This run uses the ASAP7 PDK with modified .lib files. The gates' delay, capacitance and power values were changed, so the results differ from those of the original ASAP7. The other PDK files (.lef, .gds, wire RC) are unchanged.

### src/rtl/rv_ctrl_pkg.sv
// Shared encodings for the multicycle RISC-V control path: FSM states, opcodes,
// ALUOp codes (also used by the ALU decoder) and datapath mux-select codes.
package rv_ctrl_pkg;

    localparam int unsigned OP_W = 7;
    localparam int unsigned ST_W = 4;

    typedef enum logic [ST_W-1:0] {
        S_FETCH,
        S_DECODE,
        S_MEMADR,
        S_MEMREAD,
        S_MEMWB,
        S_MEMWRITE,
        S_EXEC_R,
        S_EXEC_I,
        S_ALUWB,
        S_BEQ,
        S_JAL
    } state_t;

    localparam logic [OP_W-1:0] OP_LW  = 7'b0000011;
    localparam logic [OP_W-1:0] OP_SW  = 7'b0100011;
    localparam logic [OP_W-1:0] OP_R   = 7'b0110011;
    localparam logic [OP_W-1:0] OP_I   = 7'b0010011;
    localparam logic [OP_W-1:0] OP_BEQ = 7'b1100011;
    localparam logic [OP_W-1:0] OP_JAL = 7'b1101111;

    localparam logic [1:0] ALUOP_ADD   = 2'b00;
    localparam logic [1:0] ALUOP_SUB   = 2'b01;
    localparam logic [1:0] ALUOP_FUNCT = 2'b10;

    localparam logic [1:0] RES_ALUOUT    = 2'b00;
    localparam logic [1:0] RES_DATA      = 2'b01;
    localparam logic [1:0] RES_ALURESULT = 2'b10;

    localparam logic [1:0] SRCA_PC    = 2'b00;
    localparam logic [1:0] SRCA_OLDPC = 2'b01;
    localparam logic [1:0] SRCA_RS1   = 2'b10;

    localparam logic [1:0] SRCB_RS2  = 2'b00;
    localparam logic [1:0] SRCB_IMM  = 2'b01;
    localparam logic [1:0] SRCB_FOUR = 2'b10;

    function automatic logic is_legal(input logic [OP_W-1:0] op);
        return (op == OP_LW) || (op == OP_SW) || (op == OP_R) ||
               (op == OP_I) || (op == OP_BEQ) || (op == OP_JAL);
    endfunction

endpackage

### src/rtl/multicycle_ctrl_if.sv
// Controller <-> datapath/memory signal bundle. The controller side is master.
interface multicycle_ctrl_if;
    import rv_ctrl_pkg::*;

    logic [OP_W-1:0] opcode;
    logic            zero;
    logic            mem_ready;
    logic            pc_write;
    logic            adr_src;
    logic            mem_req;
    logic            mem_write;
    logic            ir_write;
    logic [1:0]      result_src;
    logic [1:0]      alu_src_a;
    logic [1:0]      alu_src_b;
    logic [1:0]      alu_op;
    logic            reg_write;
    logic            illegal;

    modport master (
        input  opcode, zero, mem_ready,
        output pc_write, adr_src, mem_req, mem_write, ir_write, result_src,
               alu_src_a, alu_src_b, alu_op, reg_write, illegal
    );

    modport slave (
        output opcode, zero, mem_ready,
        input  pc_write, adr_src, mem_req, mem_write, ir_write, result_src,
               alu_src_a, alu_src_b, alu_op, reg_write, illegal
    );

endinterface

### src/rtl/multicycle_ctrl.sv
// Multicycle RISC-V control FSM: state register, next-state logic and Moore
// output table, with memory-ready stalls and a sticky illegal-opcode flag.
module multicycle_ctrl
    import rv_ctrl_pkg::*;
(
    input  logic              clk,
    input  logic              rst_n,
    multicycle_ctrl_if.master bus
);

    state_t     state, state_nxt;
    logic       illegal_q, illegal_set;
    logic       pc_update, branch;
    logic       adr_src, mem_req, mem_write, ir_write, reg_write;
    logic [1:0] result_src, alu_src_a, alu_src_b, alu_op;

    always_ff @(posedge clk or negedge rst_n) begin
        if (!rst_n) begin
            state     <= S_FETCH;
            illegal_q <= 1'b0;
        end else begin
            state <= state_nxt;
            if (illegal_set) illegal_q <= 1'b1;
        end
    end

    always_comb begin
        state_nxt   = state;
        illegal_set = 1'b0;
        pc_update   = 1'b0;
        branch      = 1'b0;
        adr_src     = 1'b0;
        mem_req     = 1'b0;
        mem_write   = 1'b0;
        ir_write    = 1'b0;
        reg_write   = 1'b0;
        result_src  = RES_ALUOUT;
        alu_src_a   = SRCA_PC;
        alu_src_b   = SRCB_RS2;
        alu_op      = ALUOP_ADD;
        case (state)
            S_FETCH: begin
                mem_req    = 1'b1;
                alu_src_b  = SRCB_FOUR;
                result_src = RES_ALURESULT;
                ir_write   = bus.mem_ready;
                pc_update  = bus.mem_ready;
                if (bus.mem_ready) state_nxt = S_DECODE;
            end
            S_DECODE: begin
                alu_src_a = SRCA_OLDPC;
                alu_src_b = SRCB_IMM;
                case (bus.opcode)
                    OP_LW, OP_SW: state_nxt = S_MEMADR;
                    OP_R:         state_nxt = S_EXEC_R;
                    OP_I:         state_nxt = S_EXEC_I;
                    OP_BEQ:       state_nxt = S_BEQ;
                    OP_JAL:       state_nxt = S_JAL;
                    default:      state_nxt = S_FETCH;
                endcase
                illegal_set = !is_legal(bus.opcode);
            end
            S_MEMADR: begin
                alu_src_a = SRCA_RS1;
                alu_src_b = SRCB_IMM;
                if (bus.opcode == OP_LW)      state_nxt = S_MEMREAD;
                else if (bus.opcode == OP_SW) state_nxt = S_MEMWRITE;
                else                          state_nxt = S_FETCH;
            end
            S_MEMREAD: begin
                adr_src = 1'b1;
                mem_req = 1'b1;
                if (bus.mem_ready) state_nxt = S_MEMWB;
            end
            S_MEMWB: begin
                result_src = RES_DATA;
                reg_write  = 1'b1;
                state_nxt  = S_FETCH;
            end
            S_MEMWRITE: begin
                adr_src   = 1'b1;
                mem_req   = 1'b1;
                mem_write = 1'b1;
                if (bus.mem_ready) state_nxt = S_FETCH;
            end
            S_EXEC_R: begin
                alu_src_a = SRCA_RS1;
                alu_op    = ALUOP_FUNCT;
                state_nxt = S_ALUWB;
            end
            S_EXEC_I: begin
                alu_src_a = SRCA_RS1;
                alu_src_b = SRCB_IMM;
                alu_op    = ALUOP_FUNCT;
                state_nxt = S_ALUWB;
            end
            S_ALUWB: begin
                reg_write = 1'b1;
                state_nxt = S_FETCH;
            end
            S_BEQ: begin
                alu_src_a = SRCA_RS1;
                alu_op    = ALUOP_SUB;
                branch    = 1'b1;
                state_nxt = S_FETCH;
            end
            S_JAL: begin
                alu_src_a = SRCA_OLDPC;
                alu_src_b = SRCB_FOUR;
                pc_update = 1'b1;
                state_nxt = S_ALUWB;
            end
            default: state_nxt = S_FETCH;
        endcase
    end

    // Outputs are forced low while reset is held so an aborted access or write
    // never reaches the datapath, even though the state register reads FETCH.
    assign bus.pc_write   = rst_n & (pc_update | (branch & bus.zero));
    assign bus.adr_src    = rst_n & adr_src;
    assign bus.mem_req    = rst_n & mem_req;
    assign bus.mem_write  = rst_n & mem_write;
    assign bus.ir_write   = rst_n & ir_write;
    assign bus.reg_write  = rst_n & reg_write;
    assign bus.result_src = rst_n ? result_src : '0;
    assign bus.alu_src_a  = rst_n ? alu_src_a  : '0;
    assign bus.alu_src_b  = rst_n ? alu_src_b  : '0;
    assign bus.alu_op     = rst_n ? alu_op     : '0;
    assign bus.illegal    = illegal_q;

endmodule

### src/flat_wrapper.sv
// flat-port wrapper written by rule: the top's interface ports become plain ports
module multicycle_ctrl_flat import rv_ctrl_pkg::*;
  (clk, rst_n, bus_opcode, bus_zero, bus_mem_ready, bus_pc_write, bus_adr_src, bus_mem_req, bus_mem_write, bus_ir_write, bus_result_src, bus_alu_src_a, bus_alu_src_b, bus_alu_op, bus_reg_write, bus_illegal);
  multicycle_ctrl_if bus_i ();
  input  logic clk;
  input  logic rst_n;
  input wire logic [$bits(bus_i.opcode)-1:0] bus_opcode;
  input wire logic [$bits(bus_i.zero)-1:0] bus_zero;
  input wire logic [$bits(bus_i.mem_ready)-1:0] bus_mem_ready;
  output wire logic [$bits(bus_i.pc_write)-1:0] bus_pc_write;
  output wire logic [$bits(bus_i.adr_src)-1:0] bus_adr_src;
  output wire logic [$bits(bus_i.mem_req)-1:0] bus_mem_req;
  output wire logic [$bits(bus_i.mem_write)-1:0] bus_mem_write;
  output wire logic [$bits(bus_i.ir_write)-1:0] bus_ir_write;
  output wire logic [$bits(bus_i.result_src)-1:0] bus_result_src;
  output wire logic [$bits(bus_i.alu_src_a)-1:0] bus_alu_src_a;
  output wire logic [$bits(bus_i.alu_src_b)-1:0] bus_alu_src_b;
  output wire logic [$bits(bus_i.alu_op)-1:0] bus_alu_op;
  output wire logic [$bits(bus_i.reg_write)-1:0] bus_reg_write;
  output wire logic [$bits(bus_i.illegal)-1:0] bus_illegal;
  assign bus_i.opcode = bus_opcode;
  assign bus_i.zero = bus_zero;
  assign bus_i.mem_ready = bus_mem_ready;
  assign bus_pc_write = bus_i.pc_write;
  assign bus_adr_src = bus_i.adr_src;
  assign bus_mem_req = bus_i.mem_req;
  assign bus_mem_write = bus_i.mem_write;
  assign bus_ir_write = bus_i.ir_write;
  assign bus_result_src = bus_i.result_src;
  assign bus_alu_src_a = bus_i.alu_src_a;
  assign bus_alu_src_b = bus_i.alu_src_b;
  assign bus_alu_op = bus_i.alu_op;
  assign bus_reg_write = bus_i.reg_write;
  assign bus_illegal = bus_i.illegal;
  multicycle_ctrl u_core (.clk(clk), .rst_n(rst_n), .bus(bus_i));
endmodule
### config.mk
export PLATFORM = asap7
export DESIGN_NAME = multicycle_ctrl_flat
export DESIGN_NICKNAME = d
export VERILOG_FILES = /design/src/rtl/rv_ctrl_pkg.sv /design/src/rtl/multicycle_ctrl_if.sv /design/src/rtl/multicycle_ctrl.sv /design/src/flat_wrapper.sv
export SDC_FILE = /design/constraint.sdc
export NUM_CORES = 1
export LEC_CHECK = 0
export BC_NLDM_LIB_FILES = /design/modified/asap7sc7p5t_AO_RVT_FF_nldm_211120.lib /design/modified/asap7sc7p5t_INVBUF_RVT_FF_nldm_220122.lib /design/modified/asap7sc7p5t_OA_RVT_FF_nldm_211120.lib /design/modified/asap7sc7p5t_SIMPLE_RVT_FF_nldm_211120.lib /design/modified/asap7sc7p5t_SEQ_RVT_FF_nldm_220123.lib
export BUFFER_PORTS_ARGS = -buffer_cell BUFx2_ASAP7_75t_R
export CAP_MARGIN = 25
export CELL_PAD_IN_SITES_DETAIL_PLACEMENT = 0
export CELL_PAD_IN_SITES_GLOBAL_PLACEMENT = 2
export CORE_MARGIN = 0.5
export CORE_UTILIZATION = 32
export CORNER = BC
export CTS_BUF_LIST = BUFx4_ASAP7_75t_R BUFx8_ASAP7_75t_R
export CTS_CLUSTER_SIZE = 24
export DETAILED_ROUTE_END_ITERATION = 6
export PLACE_DENSITY = 0.89
export SYNTH_ARGS = -nofsm -noshare
export SYNTH_HDL_FRONTEND = slang
export SYNTH_SLANG_ARGS = --single-unit
export TNS_END_PERCENT = 10
### constraint.sdc
# times in ps, capacitances in fF
create_clock -name clk -period 220 [get_ports clk]
set_input_delay 0 -clock clk [delete_from_list [all_inputs] [get_ports clk]]
set_output_delay 0 -clock clk [all_outputs]
set_load 1 [all_outputs]
### asap7_excerpts/config.mk
# Some lines of asap7/config.mk
# A value set with ?= is a default, which the design's own settings replace.
export DONT_USE_CELLS          = *x1p*_ASAP7* *xp*_ASAP7*
export DONT_USE_CELLS          += SDF* ICG*
export IO_PLACER_H             ?= M4
export IO_PLACER_V             ?= M5
export MIN_ROUTING_LAYER       ?= M2
export MIN_CLK_ROUTING_LAYER   ?= M4
export MAX_ROUTING_LAYER       ?= M7
### asap7_excerpts/tech.lef
# Some lines of asap7/lef/asap7_tech_1x_201209.lef
LAYER M2
  TYPE ROUTING ;
  DIRECTION HORIZONTAL ;
  WIDTH 0.018 ;
  PITCH 0.045 0.036 ;
END M2
LAYER M3
  TYPE ROUTING ;
  DIRECTION VERTICAL ;
  PITCH 0.036 ;
  WIDTH 0.018 ;
END M3
LAYER M4
  TYPE ROUTING ;
  DIRECTION HORIZONTAL ;
  PITCH 0.048 ;
  WIDTH 0.024 ;
END M4
LAYER M5
  TYPE ROUTING ;
  DIRECTION VERTICAL ;
  PITCH 0.048 ;
  WIDTH 0.024 ;
END M5
LAYER M6
  TYPE ROUTING ;
  DIRECTION HORIZONTAL ;
  PITCH 0.064 ;
  WIDTH 0.032 ;
END M6
LAYER M7
  TYPE ROUTING ;
  DIRECTION VERTICAL ;
  PITCH 0.064 ;
  WIDTH 0.032 ;
  TYPE ROUTING ;
  DIRECTION VERTICAL ;
END M7
# Some lines of asap7/lef/asap7sc7p5t_28_R_1x_220121a.lef
SITE asap7sc7p5t
  CLASS CORE ;
  SIZE 0.054 BY 0.270 ;
END asap7sc7p5t
### asap7_excerpts/setRC.tcl
# Some lines of asap7/setRC.tcl
# Resistance in kohm and capacitance in fF, per um of wire. Final timing uses extracted values instead.
set_layer_rc -layer M2 -resistance 4.62311E-02 -capacitance 1.84542E-01
set_layer_rc -layer M3 -resistance 3.63251E-02 -capacitance 1.53955E-01
set_layer_rc -layer M4 -resistance 2.03083E-02 -capacitance 1.89434E-01
set_layer_rc -layer M5 -resistance 1.93005E-02 -capacitance 1.71593E-01
set_layer_rc -layer M6 -resistance 1.18619E-02 -capacitance 1.76146E-01
set_layer_rc -layer M7 -resistance 1.25311E-02 -capacitance 1.47030E-01
set_wire_rc -signal -resistance 3.23151E-02 -capacitance 1.73323E-01
set_wire_rc -clock -resistance 5.13971E-02 -capacitance 1.44549E-01
### asap7_excerpts/modified/cells.lib
/* Modified .lib (not the original ASAP7 values) */
/* Excerpt of the modified library that the flow read. Cells: for some kinds of gate, the type with
   the most instances after synthesis (run 1). Some cells of the worst setup path after layout (run
   1) are included. Some of that path's arcs have their delay table, with only the index points near
   the path's slews and loads. Of an arc's conditions, only those that set its delay on the path are
   kept. Further tables are examples, with their first few index points only. Units and nominal
   conditions, the same in each file, are given once. Everything else is left out. */
/* /design/modified/asap7sc7p5t_AO_RVT_FF_nldm_211120.lib (modified) */
library (asap7sc7p5t_AO_RVT_FF_nldm_211120) {
  delay_model : table_lookup;
  capacitive_load_unit (1,ff);
  leakage_power_unit : "1pW";
  time_unit : "1ps";
  voltage_unit : "1V";
  nom_voltage : 0.77;
  lu_table_template (delay_template_7x7_x1) {
    variable_1 : input_net_transition;
    variable_2 : total_output_net_capacitance;
  }
  cell (AO21x1_ASAP7_75t_R) {
    area : 0.08748;
    leakage_power () {
      value : 54.13;
    }
    pin (Y) {
      direction : output;
      function : "(A1 * A2) + (B)";
    }
    pin (A1) {
      direction : input;
      capacitance : 0.632408;
      rise_capacitance : 0.632408;
      fall_capacitance : 0.623829;
    }
    pin (A2) {
      direction : input;
      capacitance : 0.646856;
      rise_capacitance : 0.646856;
      fall_capacitance : 0.646681;
    }
    pin (B) {
      direction : input;
      capacitance : 0.647152;
      rise_capacitance : 0.639354;
      fall_capacitance : 0.647152;
    }
  }
  cell (AO21x2_ASAP7_75t_R) {
    area : 0.10206;
    pin (Y) {
      direction : output;
      function : "(A1 * A2) + (B)";
      timing () {
        related_pin : "B";
        timing_sense : positive_unate;
        timing_type : combinational;
        when : "(!A1 * !A2)";
        cell_rise (delay_template_7x7_x1) {
          index_1 ("5, 10");
          index_2 ("1.44, 2.88");
          values ( \
            "9.67362, 11.479", \
            "10.9262, 12.723" \
          );
        }
      }
    }
    pin (A1) {
      direction : input;
      capacitance : 0.632028;
      rise_capacitance : 0.632028;
      fall_capacitance : 0.625165;
    }
    pin (A2) {
      direction : input;
      capacitance : 0.648269;
      rise_capacitance : 0.648192;
      fall_capacitance : 0.648269;
    }
    pin (B) {
      direction : input;
      capacitance : 0.648527;
      rise_capacitance : 0.641188;
      fall_capacitance : 0.648527;
    }
  }
}
/* /design/modified/asap7sc7p5t_INVBUF_RVT_FF_nldm_220122.lib (modified) */
library (asap7sc7p5t_INVBUF_RVT_FF_nldm_211120) {
  lu_table_template (delay_template_7x7_x1) {
    variable_1 : input_net_transition;
    variable_2 : total_output_net_capacitance;
  }
  cell (BUFx2_ASAP7_75t_R) {
    area : 0.0729;
    leakage_power () {
      value : 69.5829;
    }
    pin (Y) {
      direction : output;
      function : "A";
      timing () {
        related_pin : "A";
        timing_sense : positive_unate;
        timing_type : combinational;
        cell_rise (delay_template_7x7_x1) {
          index_1 ("5, 10");
          index_2 ("1.44, 2.88, 5.76");
          values ( \
            "12.1913, 14.3885, 18.2846", \
            "13.6562, 15.8478, 19.7462" \
          );
        }
      }
    }
    pin (A) {
      direction : input;
      capacitance : 0.669369;
      rise_capacitance : 0.669369;
      fall_capacitance : 0.668979;
    }
  }
  cell (INVx1_ASAP7_75t_R) {
    area : 0.04374;
    leakage_power () {
      value : 34.5732;
    }
    pin (Y) {
      direction : output;
      function : "!A";
      timing () {
        related_pin : "A";
        timing_sense : negative_unate;
        timing_type : combinational;
        cell_rise (delay_template_7x7_x1) {
          index_1 ("5, 10");
          index_2 ("0.72, 1.44, 2.88");
          values ( \
            "4.42733, 6.11076, 9.4072", \
            "5.68724, 7.54427, 10.8259" \
          );
        }
      }
    }
    pin (A) {
      direction : input;
      capacitance : 0.683716;
      rise_capacitance : 0.683678;
      fall_capacitance : 0.683716;
    }
  }
}
/* /design/modified/asap7sc7p5t_OA_RVT_FF_nldm_211120.lib (modified) */
library (asap7sc7p5t_OA_RVT_FF_nldm_211120) {
  lu_table_template (delay_template_7x7_x1) {
    variable_1 : input_net_transition;
    variable_2 : total_output_net_capacitance;
  }
  cell (OA21x2_ASAP7_75t_R) {
    area : 0.10206;
    leakage_power () {
      value : 72.2197;
    }
    pin (Y) {
      direction : output;
      function : "(A1 * B) + (A2 * B)";
      timing () {
        related_pin : "A1";
        timing_sense : positive_unate;
        timing_type : combinational;
        cell_rise (delay_template_7x7_x1) {
          index_1 ("5, 10, 20");
          index_2 ("1.44, 2.88, 5.76");
          values ( \
            "9.78366, 11.3666, 14.0782", \
            "10.6979, 12.2812, 14.9906", \
            "12.4506, 14.0176, 16.7215" \
          );
        }
      }
    }
    pin (A1) {
      direction : input;
      capacitance : 0.878067;
      rise_capacitance : 0.86637;
      fall_capacitance : 0.878067;
    }
    pin (A2) {
      direction : input;
      capacitance : 0.920856;
      rise_capacitance : 0.920856;
      fall_capacitance : 0.920758;
    }
    pin (B) {
      direction : input;
      capacitance : 0.903576;
      rise_capacitance : 0.903576;
      fall_capacitance : 0.893538;
    }
  }
}
/* /design/modified/asap7sc7p5t_SIMPLE_RVT_FF_nldm_211120.lib (modified) */
library (asap7sc7p5t_SIMPLE_RVT_FF_nldm_250407) {
  lu_table_template (delay_template_7x7) {
    variable_1 : input_net_transition;
    variable_2 : total_output_net_capacitance;
  }
  power_lut_template (power_template_7x7) {
    variable_1 : input_transition_time;
    variable_2 : total_output_net_capacitance;
  }
  cell (AND2x2_ASAP7_75t_R) {
    area : 0.08748;
    pin (Y) {
      direction : output;
      function : "(A * B)";
      timing () {
        related_pin : "B";
        timing_sense : positive_unate;
        timing_type : combinational;
        cell_rise (delay_template_7x7) {
          index_1 ("40, 80, 160");
          index_2 ("2.88, 5.76, 11.52");
          values ( \
            "19.7998, 23.3218, 29.7516", \
            "23.5067, 27.0553, 33.4586", \
            "28.0661, 31.7058, 38.1246" \
          );
        }
      }
    }
    pin (A) {
      direction : input;
      capacitance : 0.588148;
      rise_capacitance : 0.588148;
      fall_capacitance : 0.576405;
    }
    pin (B) {
      direction : input;
      capacitance : 0.600091;
      rise_capacitance : 0.599185;
      fall_capacitance : 0.600091;
    }
  }
  cell (AND2x4_ASAP7_75t_R) {
    area : 0.1458;
    pin (Y) {
      direction : output;
      function : "(A * B)";
      timing () {
        related_pin : "B";
        timing_sense : positive_unate;
        timing_type : combinational;
        cell_rise (delay_template_7x7) {
          index_1 ("10, 20, 40");
          index_2 ("2.88, 5.76");
          values ( \
            "12.405, 14.3987", \
            "14.4676, 16.473", \
            "17.1485, 19.1819" \
          );
        }
      }
    }
    pin (A) {
      direction : input;
      capacitance : 1.17342;
      rise_capacitance : 1.17342;
      fall_capacitance : 1.14991;
    }
    pin (B) {
      direction : input;
      capacitance : 1.13079;
      rise_capacitance : 1.12878;
      fall_capacitance : 1.13079;
    }
  }
  cell (AND3x1_ASAP7_75t_R) {
    area : 0.08748;
    cell_leakage_power : 45.7824;
    leakage_power () {
      value : 45.7824;
    }
    pin (Y) {
      direction : output;
      function : "(A * B * C)";
      internal_power () {
        related_pin : "C";
        rise_power (power_template_7x7) {
          index_1 ("5, 10");
          index_2 ("0.72, 1.44");
          values ( \
            "0.304185, 0.312446", \
            "0.295215, 0.303387" \
          );
        }
      }
    }
    pin (A) {
      direction : input;
      capacitance : 0.679455;
      rise_capacitance : 0.678519;
      fall_capacitance : 0.679455;
    }
    pin (B) {
      direction : input;
      capacitance : 0.636945;
      rise_capacitance : 0.636945;
      fall_capacitance : 0.625327;
    }
    pin (C) {
      direction : input;
      capacitance : 0.671234;
      rise_capacitance : 0.671234;
      fall_capacitance : 0.658817;
    }
  }
  cell (AND4x2_ASAP7_75t_R) {
    area : 0.11664;
    pin (Y) {
      direction : output;
      function : "(A * B * C * D)";
      timing () {
        related_pin : "D";
        timing_sense : positive_unate;
        timing_type : combinational;
        cell_rise (delay_template_7x7) {
          index_1 ("10, 20");
          index_2 ("1.44, 2.88");
          values ( \
            "21.5323, 24.1506", \
            "22.3703, 24.9856" \
          );
        }
      }
    }
    pin (A) {
      direction : input;
      capacitance : 0.683122;
      rise_capacitance : 0.681999;
      fall_capacitance : 0.683122;
    }
    pin (B) {
      direction : input;
      capacitance : 0.638188;
      rise_capacitance : 0.638188;
      fall_capacitance : 0.626825;
    }
    pin (C) {
      direction : input;
      capacitance : 0.635822;
      rise_capacitance : 0.635822;
      fall_capacitance : 0.62409;
    }
    pin (D) {
      direction : input;
      capacitance : 0.654262;
      rise_capacitance : 0.654262;
      fall_capacitance : 0.641546;
    }
  }
  cell (NAND2x1_ASAP7_75t_R) {
    area : 0.08748;
    cell_leakage_power : 72.2926;
    leakage_power () {
      value : 72.2926;
    }
    pin (Y) {
      direction : output;
      function : "(!A) + (!B)";
      timing () {
        related_pin : "A";
        timing_sense : negative_unate;
        timing_type : combinational;
        cell_rise (delay_template_7x7) {
          index_1 ("5, 10, 20");
          index_2 ("0.72, 1.44");
          values ( \
            "4.65296, 5.85432", \
            "5.63639, 6.84492", \
            "7.37658, 8.81454" \
          );
        }
      }
      internal_power () {
        related_pin : "B";
        rise_power (power_template_7x7) {
          index_1 ("5, 10");
          index_2 ("0.72, 1.44, 2.88");
          values ( \
            "0.271942, 0.29732, 0.320541", \
            "0.248027, 0.270045, 0.295656" \
          );
        }
      }
    }
    pin (A) {
      direction : input;
      capacitance : 1.31636;
      rise_capacitance : 1.31636;
      fall_capacitance : 1.27528;
    }
    pin (B) {
      direction : input;
      capacitance : 1.31827;
      rise_capacitance : 1.31631;
      fall_capacitance : 1.31827;
    }
  }
  cell (NOR2x1_ASAP7_75t_R) {
    area : 0.08748;
    cell_leakage_power : 32.5698;
    leakage_power () {
      value : 32.5698;
    }
    pin (Y) {
      direction : output;
      function : "(!A * !B)";
      timing () {
        related_pin : "A";
        timing_sense : negative_unate;
        timing_type : combinational;
        cell_rise (delay_template_7x7) {
          index_1 ("5, 10, 20");
          index_2 ("0.72, 1.44, 2.88");
          values ( \
            "4.87375, 6.23068, 8.88466", \
            "5.74918, 7.14942, 9.81667", \
            "6.87701, 8.54648, 11.5102" \
          );
        }
      }
    }
    pin (A) {
      direction : input;
      capacitance : 1.12212;
      rise_capacitance : 1.08433;
      fall_capacitance : 1.12212;
    }
    pin (B) {
      direction : input;
      capacitance : 1.13732;
      rise_capacitance : 1.13732;
      fall_capacitance : 1.1353;
    }
  }
  cell (OR5x1_ASAP7_75t_R) {
    area : 0.11664;
    cell_leakage_power : 52.0315;
    leakage_power () {
      value : 52.0315;
    }
    pin (Y) {
      direction : output;
      function : "(A) + (B) + (C) + (D) + (E)";
      timing () {
        related_pin : "A";
        timing_sense : positive_unate;
        timing_type : combinational;
        cell_rise (delay_template_7x7) {
          index_1 ("5, 10");
          index_2 ("0.72, 1.44, 2.88");
          values ( \
            "7.01773, 8.27155, 10.5469", \
            "7.90698, 9.16064, 11.4414" \
          );
        }
      }
    }
    pin (A) {
      direction : input;
      capacitance : 0.845337;
      rise_capacitance : 0.845337;
      fall_capacitance : 0.8425;
    }
    pin (B) {
      direction : input;
      capacitance : 0.778492;
      rise_capacitance : 0.761515;
      fall_capacitance : 0.778492;
    }
    pin (C) {
      direction : input;
      capacitance : 0.775506;
      rise_capacitance : 0.757705;
      fall_capacitance : 0.775506;
    }
    pin (D) {
      direction : input;
      capacitance : 0.776111;
      rise_capacitance : 0.756927;
      fall_capacitance : 0.776111;
    }
    pin (E) {
      direction : input;
      capacitance : 0.836857;
      rise_capacitance : 0.816451;
      fall_capacitance : 0.836857;
    }
  }
  cell (TIEHIx1_ASAP7_75t_R) {
    area : 0.04374;
    cell_leakage_power : 0.67458;
    leakage_power () {
      value : 0.67458;
    }
    pin (H) {
      direction : output;
      function : "1";
    }
  }
  cell (XOR2x1_ASAP7_75t_R) {
    area : 0.17496;
    cell_leakage_power : 149.118;
    leakage_power () {
      value : 149.118;
    }
    pin (Y) {
      direction : output;
      function : "(A * !B) + (!A * B)";
      timing () {
        related_pin : "A";
        timing_sense : non_unate;
        timing_type : combinational;
        cell_rise (delay_template_7x7) {
          index_1 ("5, 10, 20");
          index_2 ("0.72, 1.44, 2.88");
          values ( \
            "6.47912, 8.05163, 11.0947", \
            "7.38159, 8.96127, 12.0276", \
            "8.77667, 10.6025, 13.878" \
          );
        }
      }
    }
    pin (A) {
      direction : input;
      capacitance : 1.95552;
      rise_capacitance : 1.95552;
      fall_capacitance : 1.94085;
    }
    pin (B) {
      direction : input;
      capacitance : 1.95146;
      rise_capacitance : 1.95146;
      fall_capacitance : 1.88085;
    }
  }
}
/* /design/modified/asap7sc7p5t_SEQ_RVT_FF_nldm_220123.lib (modified) */
library (asap7sc7p5t_SEQ_RVT_FF_nldm_220123) {
  lu_table_template (delay_template_7x7) {
    variable_1 : input_net_transition;
    variable_2 : total_output_net_capacitance;
  }
  power_lut_template (passive_power_template_7x1) {
    variable_1 : input_transition_time;
  }
  cell (DFFASRHQNx1_ASAP7_75t_R) {
    area : 0.37908;
    leakage_power () {
      value : 169.697;
    }
    pin (QN) {
      direction : output;
      function : "IQN";
      timing () {
        related_pin : "CLK";
        timing_sense : non_unate;
        timing_type : rising_edge;
        cell_rise (delay_template_7x7) {
          index_1 ("5, 10, 20");
          index_2 ("11.52, 23.04");
          values ( \
            "39.1211, 55.7442", \
            "39.9651, 56.5526", \
            "41.4255, 58.0133" \
          );
        }
      }
    }
    pin (CLK) {
      direction : input;
      capacitance : 0.623908;
      rise_capacitance : 0.623908;
      fall_capacitance : 0.623668;
      internal_power () {
        when : "(!D * !RESETN * !SETN * !QN)";
        rise_power (passive_power_template_7x1) {
          index_1 ("5, 10");
          values ( \
            "0.21408, 0.210982" \
          );
        }
      }
    }
    pin (D) {
      direction : input;
      capacitance : 0.773052;
      rise_capacitance : 0.773052;
      fall_capacitance : 0.769434;
    }
    pin (RESETN) {
      direction : input;
      capacitance : 0.995607;
      rise_capacitance : 0.995607;
      fall_capacitance : 0.992376;
    }
    pin (SETN) {
      direction : input;
      capacitance : 1.44393;
      rise_capacitance : 1.44102;
      fall_capacitance : 1.44393;
    }
    ff (IQN,IQNN) {
      clear : "!SETN";
      clocked_on : "CLK";
      next_state : "!D";
      preset : "!RESETN";
    }
  }
}
# results with the modified .lib
==> The excerpt's cells in the synthesized netlist (run 1) <==
{ "synth_cell_usage": {"columns": ["lib_cell", "n", "total_area_um2"], "rows": [
  ["AND3x1", 12, 1.050],
  ["INVx1", 10, 0.437],
  ["NAND2x1", 6, 0.525],
  ["DFFASRHQNx1", 5, 1.895],
  ["OA21x2", 5, 0.510],
  ["AO21x1", 5, 0.437],
  ["AND2x2", 4, 0.350],
  ["BUFx2", 3, 0.219],
  ["OR5x1", 2, 0.233],
  ["NOR2x1", 2, 0.175],
  ["XOR2x1", 1, 0.175],
  ["AND2x4", 1, 0.146],
  ["AND4x2", 1, 0.117],
  ["AO21x2", 1, 0.102],
  ["TIEHIx1", 1, 0.044],
  ["other types (13)", 23, 2.799],
  ["all cells", 82, 9.215]
]} }

==> Worst setup path after layout (run 1), arc by arc <==
Extracted parasitics: loads include the wires, and delays are computed at the effective capacitance, not at the whole load.
{ "layout_path_start": {"path_kind": "register to output", "launch_clock_arrival_ps": 32.1} }
{ "layout_arcs": {"columns": ["lib_cell", "pins", "edge_in_out", "wire_delay_in_ps", "input_slew_ps", "fanout", "output_load_fF", "cell_delay_ps"], "rows": [
  ["DFFASRHQNx1", "CLK to QN", "rise to rise", 0.0, 8.4, 14, 14.02, 42.2],
  ["AND2x2", "B to Y", "rise to rise", 2.3, 52.2, 6, 5.90, 24.2],
  ["AND4x2", "D to Y", "rise to rise", 1.2, 18.7, 2, 1.97, 23.1],
  ["AND2x4", "B to Y", "rise to rise", 0.2, 11.5, 2, 1.58, 11.8],
  ["AO21x2", "B to Y", "rise to rise", 0.2, 5.1, 1, 0.73, 8.8],
  ["BUFx2", "A to Y", "rise to rise", 0.0, 5.2, 1, 1.10, 11.7]
]} }
{ "layout_path_end": {"arrival_ps": 157.9, "required_time_ps": 220.0, "path_slack_ps": 62.1} }

# results with the modified .lib
==> results of run 1 <==
## final cells by class
cell class,count,area (um^2)
Fill cell,171,14.4
Multi-Input combinational cell,61,6.44
Timing Repair Buffer,30,2.19
Sequential cell,5,1.90
Tap cell,38,1.11
Inverter,10,0.437
Clock buffer,4,0.408
Tie cell,5,0.219
## critical path, cell delays in order (launching register included)
cell	delay (ps)
DFFASRHQNx1	42
AND2x2	24
AND4x2	23
AND2x4	12
AO21x2	9
BUFx2	12
## synthesized netlist by cell type, drive strengths merged
master	n
AND2	5
AND3	13
AND4	7
AO21	6
AO22	1
AO32	1
BUF	5
DFFASRHQN	5
INV	10
NAND2	6
NOR2	2
NOR3	1
OA21	5
OA211	3
OA31	1
OAI21	2
OAI22	1
OR3	2
OR4	1
OR5	2
TIEHI	1
XOR2	2
## layout by cell type, fill, tap and decap left out, drive strengths merged
master / Yosys / routed
BUF: 5 / 34
AND3: 13 / 13
INV: 10 / 10
AND4: 7 / 7
NAND2: 6 / 6
AO21: 6 / 6
OA21: 5 / 5
DFFASRHQN: 5 / 5
TIEHI: 1 / 5
AND2: 5 / 5
OA211: 3 / 3
NOR2: 2 / 2
OR5: 2 / 2
OR3: 2 / 2
OAI21: 2 / 2
XOR2: 2 / 2
OAI22: 1 / 1
NOR3: 1 / 1
AO32: 1 / 1
OR4: 1 / 1
OA31: 1 / 1
AO22: 1 / 1
## cells by family after synthesis
logic type / after synthesis / synth area share, %
simple gates: 39 / 41.8
other cells: 1 / 0.475
xor+xnor: 2 / 3.64
flops: 5 / 20.6
buf+inv: 15 / 9.02
compound gates: 20 / 24.5
## stage by stage
stage / utilization [%] / hold WS, ps / area (um^2) / setup WS [ps] / power (mW)
after floorplan: - / -9.13 / 9.39 / 109 / 0.213
after global placement: 43.9 / 14.1 / 11.9 / 89.0 / 0.243
after detailed placement: 43.9 / 13.9 / 11.9 / 86.2 / 0.244
after CTS: 46.8 / 1.70 / 12.7 / 62.8 / 0.292
after global routing: 46.8 / 3.58 / 12.7 / 57.9 / 0.304
final: 46.8 / 1.78 / 12.7 / 62.1 / 0.291
## how the worst min path moves through the flow
stage	to	cells past startpoint
detailed placement	u_core.bus.illegal	1
CTS	u_core.bus.illegal	5
finish	u_core.bus.illegal	5
global placement	u_core.bus.illegal	1
floorplan	u_core.bus.illegal	0
global route	u_core.bus.illegal	5
## layer usage
layer	share of wire [%]	vias up	wire length, um
M1	-	354	-
M2	41	444	82
M3	48	52	96
M4	6.0	13	12
M5	5.0	0	10
M6	0	0	0
M7	0	-	0
## power groups by stage
stage / combinational [mW] / sequential, mW / clock [mW]
3_3_place_gp: 0.177 / 0.0664 / 0
3_5_place_dp: 0.177 / 0.0669 / 0
5_1_grt: 0.188 / 0.0690 / 0.0471
4_1_cts: 0.179 / 0.0668 / 0.0458
6_report: 0.179 / 0.0670 / 0.0457
2_1_floorplan: 0.172 / 0.0407 / 0
## state kept, by name, summed over array words and instances, names as in the netlist
name,flops
u_core.bus.illegal,1
u_core.state,4
==> results.cfg, run 1 <==
[power_and_ir_drop]
vdd_drop_max_mv = 8.40
switchingPower_mw = 0.154
p_leak_nw = 5.72
intPower_mw = 0.138
power.density_nw_per_um2 = 23000
switching_share_pct = 52.7
clock_power_share_pct = 15.7
pwr-share-seq_pct = 23.0
pwr-share-comb_pct = 61.3

[min_path]
hold_path.class = input pin to flop
min_from = bus_opcode[6]

[placement]
portBuffers = 25
gp_congestion = 0.469
dp_hpwl_um = 157
dp_cells = 144

[timing]
fin_crit_ps = 158
finalSetupViolCount = 0
fmax_mhz = 6330
maxSlewHeadroom_pct = 82.6
final.setup_skew_ps = 0.945
fin_setup_tns_ps = 0
worst_slew_pin_slew_ps = 55.7
finalMaxSlewViolations = 0
hold_viol = 0
min_period_over_period_pct = 71.8
rsz0062_at_grt = false

[drt]
wire_per_inst_um = 1.31
viasPerCell = 5.64
drt_pass1_iterations = 2
routed_wl_um = 201
vias = 863
drtIter0Drc = 5
drc = 0
detail-route-antenna-nets = 0

[grt]
overflow = 0
busiest_layer = M2
grt_pass1_wl_um = 355
grt_use_m4_pct = 1.12
grt_pass1_vias = 850
use_m3_pct = 13.0
grtUsageTotal_pct = 6.47
use_m2_pct = 14.3
grt_max_degree = 16

[critical_path]
worstSetupPathType = flop to primary output
timing.rr.start = u_core.state[0]
regToRegSetupSlack_ps = 84
worstPathMaxFanout = 14
cp.arrival_ps = 158
reg2reg_depth = 5
crit_start = u_core.state[1]
timing.rr.end = u_core.state[0]
cp-start-kind = flop
end_kind = primary output
crit_end = bus_pc_write
critPathRequiredTime_ps = 220

[layout]
area_delta_synth_final_pct = 37.8
drive_above_1_share_pct = 46.1
instances_no_fill = 153
final_nets = 127
diodes = 0

[die]
die_y_um = 6.37
core.rowCount = 19
pin_count = 26
start_util_pct = 33.9
core_um2 = 27.1
die_w_um = 6.37
die_area_um2 = 40.5

[clock_network]
clkTransAtPathRegs_ps = 8
cts.sinks = 5
cts_htree_levels = 1
post-cts-setup-buffers = 0
ctsHoldBuffers = 5
clock_latency_ps = 32
cts_buffers = 3
cts-root-buf = BUFx4
cts_resized = 0
clock_path_buffers = 2
cts_tree = built

[yosys]
synth_top_cell_area_share_pct = 20.6
avgSynthCellArea_um2 = 0.112
netlist.top_cell.by_area = DFFASRHQNx1
synthCells = 82
yosys_warnings = 1
syn-cell-area_um2 = 9.22
yosys.cell_types.count = 28
synthTopCellsByArea = DFFASRHQNx1, AND3x1, AND4x1, NAND2x1, OA21x2
seq_area_frac_synth_pct = 20.6
synth-seq-cells = 5

[flow_run]
cap_violations = 0

[run_status]
status = completed
(Power assumes the default switching activity.)
==> run 2: changes to the inputs <==
--- a/config.mk
+++ b/config.mk
@@ -10,13 +10,14 @@
 export CAP_MARGIN = 25
 export CELL_PAD_IN_SITES_DETAIL_PLACEMENT = 0
 export CELL_PAD_IN_SITES_GLOBAL_PLACEMENT = 2
+export CORE_ASPECT_RATIO = 0.5
 export CORE_MARGIN = 0.5
-export CORE_UTILIZATION = 32
+export CORE_UTILIZATION = 27
 export CORNER = BC
 export CTS_BUF_LIST = BUFx4_ASAP7_75t_R BUFx8_ASAP7_75t_R
 export CTS_CLUSTER_SIZE = 24
 export DETAILED_ROUTE_END_ITERATION = 6
-export PLACE_DENSITY = 0.89
+export PLACE_DENSITY = 0.81
 export SYNTH_ARGS = -nofsm -noshare
 export SYNTH_HDL_FRONTEND = slang
 export SYNTH_SLANG_ARGS = --single-unit
==> constraint.sdc (replaced) <==
# times in ps, capacitances in fF
create_clock -name clk -period 130 [get_ports clk]
set_input_delay 0 -clock clk [delete_from_list [all_inputs] [get_ports clk]]
set_output_delay 0 -clock clk [all_outputs]
set_load 1 [all_outputs]
# results with the modified .lib
==> results.cfg, run 2 (synthesis gave the netlist of run 1 again) <==
[critical_path]
cp.arrival_ps = 136
crit_chain = AND2x2 > AND4x2 > AND2x4 > AO21x2 > BUFx2
path_buf_inv = 1
worstSetupPathType = flop to primary output
worstPathMaxFanout = 6
reg2reg_depth = 6
critPathTopFamily = simple AND/OR/NAND/NOR gates
end_kind = primary output
critPathRequiredTime_ps = 130
critPathMaxStageDelay_ps = 27
cp-start-kind = flop
cp_slowest_cell = DFFASRHQNx1
cp_num_cells = 5

[die]
pin_count = 26
die_y_um = 5.13
die_area_um2 = 47.5
die_w_um = 9.26
core_um2 = 33.2
core.rowCount = 15
start_util_pct = 27.7

[drt]
routed_wl_um = 217
viasPerCell = 5.89
drtIter0Drc = 32
wire_per_inst_um = 1.43
drc = 0
detail-route-antenna-nets = 0
vias = 896
drt_pass1_iterations = 3

[timing]
setup_ws_ps = -6.12
finalSetupViolCount = 4
fin_crit_ps = 136
min_period_over_period_pct = 105
worst_slew_pin_slew_ps = 32.3
finalMaxSlewViolations = 0
hold_viol = 0
maxSlewHeadroom_pct = 89.9
rsz0062_at_grt = true
fmax_mhz = 7350
final.setup_skew_ps = 1.14

[power_and_ir_drop]
intPower_mw = 0.261
pwr-share-seq_pct = 13.4
vdd_drop_max_mv = 5.61
finalPower_mw = 0.538
switching_share_pct = 51.5
p_leak_nw = 6.73
switchingPower_mw = 0.277
clock_power_share_pct = 14.7
power.density_nw_per_um2 = 40300
pwr-share-comb_pct = 71.9

[min_path]
hold_path.class = input pin to flop
min_delay_path_depth = 5

[placement]
portBuffers = 25
dp_hpwl_um = 172
gp_congestion = 0.489
dp_cells = 141

[run_status]
violations = setup timing
status = complete, but fails checks

[grt]
grt_max_degree = 13
overflow = 0
grtUsageTotal_pct = 6.21
grt_pass1_vias = 901
grt_pass1_wl_um = 375

[clock_network]
clock_path_buffers = 2
cts_htree_levels = 1
clkTransAtPathRegs_ps = 9
clock_latency_ps = 33
cts.sinks = 5
cts_tree = built
cts_buffers = 3
cts-root-buf = BUFx4

[layout]
diodes = 0
num-fill-cells = 177
drive_above_1_share_pct = 50.8
largest_register = u_core.state
largest_reg_flops = 4
layout_commonest_cell = BUFx2
final_nets = 134
instances_no_fill = 152
layout_common_cells = BUFx2, AND3x1, INVx1
area_delta_synth_final_pct = 44.8

[flow_run]
cap_violations = 0
run 2: changes by cell type in the layout (fill, tap and decap cells not counted), sizes merged:
cell | previous run | this run
BUF | 34 | 41
run 2: repair_timing:
| action | in CTS | in global routing |
|---|---|---|
| hold buffers | 5 | 0 |
| setup endpoints to repair | 9 | 9 |
| pin swaps | 1 | 0 |
| endpoints found under the hold margin | 7 | 0 |
| setup buffers | 2 | 0 |
| cloned | 0 | 0 |
| resized for setup | 6 | 1 |
run 2: final timing paths:
path	endpoint	startpoint	slack [ps]
max in group asynchronous	u_core.bus.illegal	rst_n	116
worst max-delay path	bus_pc_write	u_core.state[1]	-6
worst max register to register	u_core.state[0]	u_core.state[1]	4
worst min-delay path	u_core.bus.illegal	bus_opcode[6]	1
min in group asynchronous	u_core.state[1]	rst_n	4
worst min register to register	u_core.bus.illegal	u_core.bus.illegal	21
run 2: power groups by stage:
stage	combinational [mW]	clock, mW	sequential [mW]
finish	0.387	0.0791	0.0721
global placement	0.366	0	0.0724
global route	0.406	0.0832	0.0735
CTS	0.388	0.0796	0.0723
floorplan	0.291	0	0.0688
detailed placement	0.366	0	0.0731
run 2: layout make-up:
type / count / area, um^2 / area share [%]
Clock buffer: 4 / 0.408 / 3.06
Inverter: 10 / 0.467 / 3.50
Multi-Input combinational cell: 61 / 6.44 / 48.3
Sequential cell: 5 / 1.90 / 14.2
Tap cell: 30 / 0.875 / 6.56
Tie cell: 5 / 0.219 / 1.64
Timing Repair Buffer: 37 / 3.03 / 22.7
run 2: per-layer routing:
metal | wire length [um] | vias up | part of all wire, % | track usage [%]
M7 | 0 | - | 0 | 0
M6 | 0 | 0 | 0 | 0
M5 | 13 | 0 | 6.0 | 3.60
M4 | 7 | 24 | 3.2 | 1.53
M3 | 102 | 35 | 47 | 11.7
M2 | 94 | 468 | 43 | 13.7
M1 | - | 369 | - | -
run 2: worst min-delay path: cells and delay by family:
family / cells / cell delay (ps)
buffers and inverters: 2 / 18
and+or+nand+nor: 3 / 21
run 2: through the flow:
| stage | setup TNS (ps) | worst slack, ps | area [um^2] | hold WS (ps) | util, % |
|---|---|---|---|---|---|
| floorplan | 0 | 19.5 | 9.39 | -9.13 | - |
| global placement | 0 | 11.2 | 12.2 | 11.8 | 36.7 |
| detailed placement | 0 | 10.5 | 12.2 | 11.7 | 36.7 |
| CTS | -16.6 | -6.09 | 13.3 | 1.18 | 40.1 |
| global route | -41.3 | -9.35 | 13.3 | 1.73 | 40.1 |
| finish | -16.5 | -6.12 | 13.3 | 1.27 | 40.1 |
==> run 3: changes to the inputs <==
--- a/config.mk
+++ b/config.mk
@@ -8,16 +8,14 @@
 export BC_NLDM_LIB_FILES = /design/modified/asap7sc7p5t_AO_RVT_FF_nldm_211120.lib /design/modified/asap7sc7p5t_INVBUF_RVT_FF_nldm_220122.lib /design/modified/asap7sc7p5t_OA_RVT_FF_nldm_211120.lib /design/modified/asap7sc7p5t_SIMPLE_RVT_FF_nldm_211120.lib /design/modified/asap7sc7p5t_SEQ_RVT_FF_nldm_220123.lib
 export BUFFER_PORTS_ARGS = -buffer_cell BUFx2_ASAP7_75t_R
 export CAP_MARGIN = 25
-export CELL_PAD_IN_SITES_DETAIL_PLACEMENT = 0
-export CELL_PAD_IN_SITES_GLOBAL_PLACEMENT = 2
-export CORE_ASPECT_RATIO = 0.5
-export CORE_MARGIN = 0.5
-export CORE_UTILIZATION = 27
+export CORE_MARGIN = 2
+export CORE_UTILIZATION = 47
 export CORNER = BC
 export CTS_BUF_LIST = BUFx4_ASAP7_75t_R BUFx8_ASAP7_75t_R
 export CTS_CLUSTER_SIZE = 24
 export DETAILED_ROUTE_END_ITERATION = 6
-export PLACE_DENSITY = 0.81
+export PLACE_DENSITY = 0.82
+export SKIP_CTS_REPAIR_TIMING = 1
 export SYNTH_ARGS = -nofsm -noshare
 export SYNTH_HDL_FRONTEND = slang
 export SYNTH_SLANG_ARGS = --single-unit
# results with the modified .lib
==> results.cfg, run 3 (synthesis gave the netlist of run 1 again) <==
[run_status]
status = complete, but fails checks
violations = setup timing

[die]
die_y_um = 8.43
die_area_um2 = 71.0
core.rowCount = 15
pin_count = 26
start_util_pct = 52.0
core_um2 = 17.7
die_w_um = 8.43

[layout]
final_nets = 136
layout_common_cells = BUFx2, AND3x1, BUFx3
area_delta_synth_final_pct = 49.4
diodes = 0
largest_register = u_core.state
postLayoutCoreUtil_pct = 77.7
largest_reg_flops = 4
layout_commonest_cell = BUFx2
drive_above_1_share_pct = 52.4

[clock_network]
cts.sinks = 5
cts_htree_levels = 1
clock_latency_ps = 32
clock_path_buffers = 2
cts_buffers = 3
cts_tree = built
cts-root-buf = BUFx4
clkTransAtPathRegs_ps = 8

[critical_path]
cp_slowest_cell = DFFASRHQNx1
crit_chain = BUFx6f > AND4x2 > AND2x4 > AO21x2 > BUFx3
critPathMaxStageDelay_ps = 30
timing.rr.start = u_core.state[1]
reg2reg_depth = 5
regToRegSetupSlack_ps = 13
critPathRequiredTime_ps = 130
worstPathMaxFanout = 6
timing.rr.end = u_core.state[0]
cp.arrival_ps = 132
end_kind = primary output
cp-start-kind = flop
worstSetupPathType = flop to primary output

[power_and_ir_drop]
power.density_nw_per_um2 = 40500
clock_power_share_pct = 13.5
intPower_mw = 0.270
pwr-share-seq_pct = 12.6
pwr-share-comb_pct = 73.9
switching_share_pct = 51.6
p_leak_nw = 7.45
switchingPower_mw = 0.288
vdd_drop_max_mv = 12.3
finalPower_mw = 0.558

[drt]
m4_length_um = 36
drtIter0Drc = 32
drc = 0
vias = 949
viasPerCell = 6.16
drt-m2-wl_um = 87
wire_per_inst_um = 1.73
drt_pass1_iterations = 4
wl_m3_um = 130
detail-route-antenna-nets = 0
routed_wl_um = 267

[placement]
dp_hpwl_um = 195
gp_congestion = 0.546
portBuffers = 25

[min_path]
hold_path.class = input pin to flop
min_delay_path_depth = 4
min_from = bus_opcode[4]
hold_end = u_core.state[2]

[timing]
maxSlewHeadroom_pct = 88.0
min_period_over_period_pct = 101
finalMaxSlewViolations = 0
finalSetupViolCount = 2
setup_ws_ps = -1.85
worst_slew_pin_slew_ps = 38.5
fmax_mhz = 7580
rsz0062_at_grt = true
fin_crit_ps = 132
final.setup_skew_ps = 0.718
hold_viol = 0

[grt]
grt_pass1_vias = 832
grt_pass1_wl_um = 377
grt_max_degree = 19
grtUsageTotal_pct = 4.02
overflow = 0

[flow_run]
cap_violations = 0
## run 3: worst max-delay path by stage
stage                    start         endpoint  slack (ps)  cells past startpoint
4_1_cts        u_core.state[2]     bus_pc_write         -11                      5
3_5_place_dp   u_core.state[0]  u_core.state[0]          13                      5
2_1_floorplan  u_core.state[2]  u_core.state[0]          19                      5
5_1_grt        u_core.state[2]     bus_pc_write          -4                      5
6_report       u_core.state[2]     bus_pc_write          -2                      5
3_3_place_gp   u_core.state[2]  u_core.state[2]          15                      6
## run 3: area by class of cell
class,count,area [um^2]
inverters,10,0.467
multi-input cells,61,6.56
tie cells,5,0.219
well taps,30,0.875
fillers,102,3.95
repair buffers,39,3.34
clock buffers,4,0.408
flip-flops and latches,5,1.90
## run 3: routing by layer
metal,up-vias,share of wire (%),track usage [%]
M1,373,-,-
M2,482,33,8.25
M3,83,49,8.37
M4,11,13,1.36
M5,0,4.9,1.50
M6,0,0,0
M7,-,0,0
## run 3: metrics by stage
stage | std cells | worst slack [ps] | setup TNS, ps | instance area (um^2) | hold slack (ps)
finish | 154 | -1.85 | -2.23 | 13.8 | 0.607
global route | 154 | -4.48 | -13.6 | 13.8 | 0.950
CTS | 144 | -10.9 | -52.3 | 12.5 | -18.0
detailed placement | 140 | 13.4 | 0 | 12.1 | 14.1
global placement | 140 | 15.1 | 0 | 12.1 | 14.0
floorplan | 86 | 19.5 | 0 | 9.39 | -9.13
## run 3: power groups by stage
stage          clock (mW)  combinational, mW  sequential (mW)
3_5_place_dp            0              0.370           0.0697
3_3_place_gp            0              0.366           0.0686
5_1_grt            0.0799              0.430           0.0713
2_1_floorplan           0              0.291           0.0688
4_1_cts            0.0756              0.371           0.0692
6_report           0.0752              0.412           0.0702
## run 3: worst max-delay path, delay by kind of cell (launching register included)
kind / cells / cell delay [ps]
compound gates: 1 / 9
buf+inv: 2 / 28
flops: 1 / 30
simple gates: 2 / 33
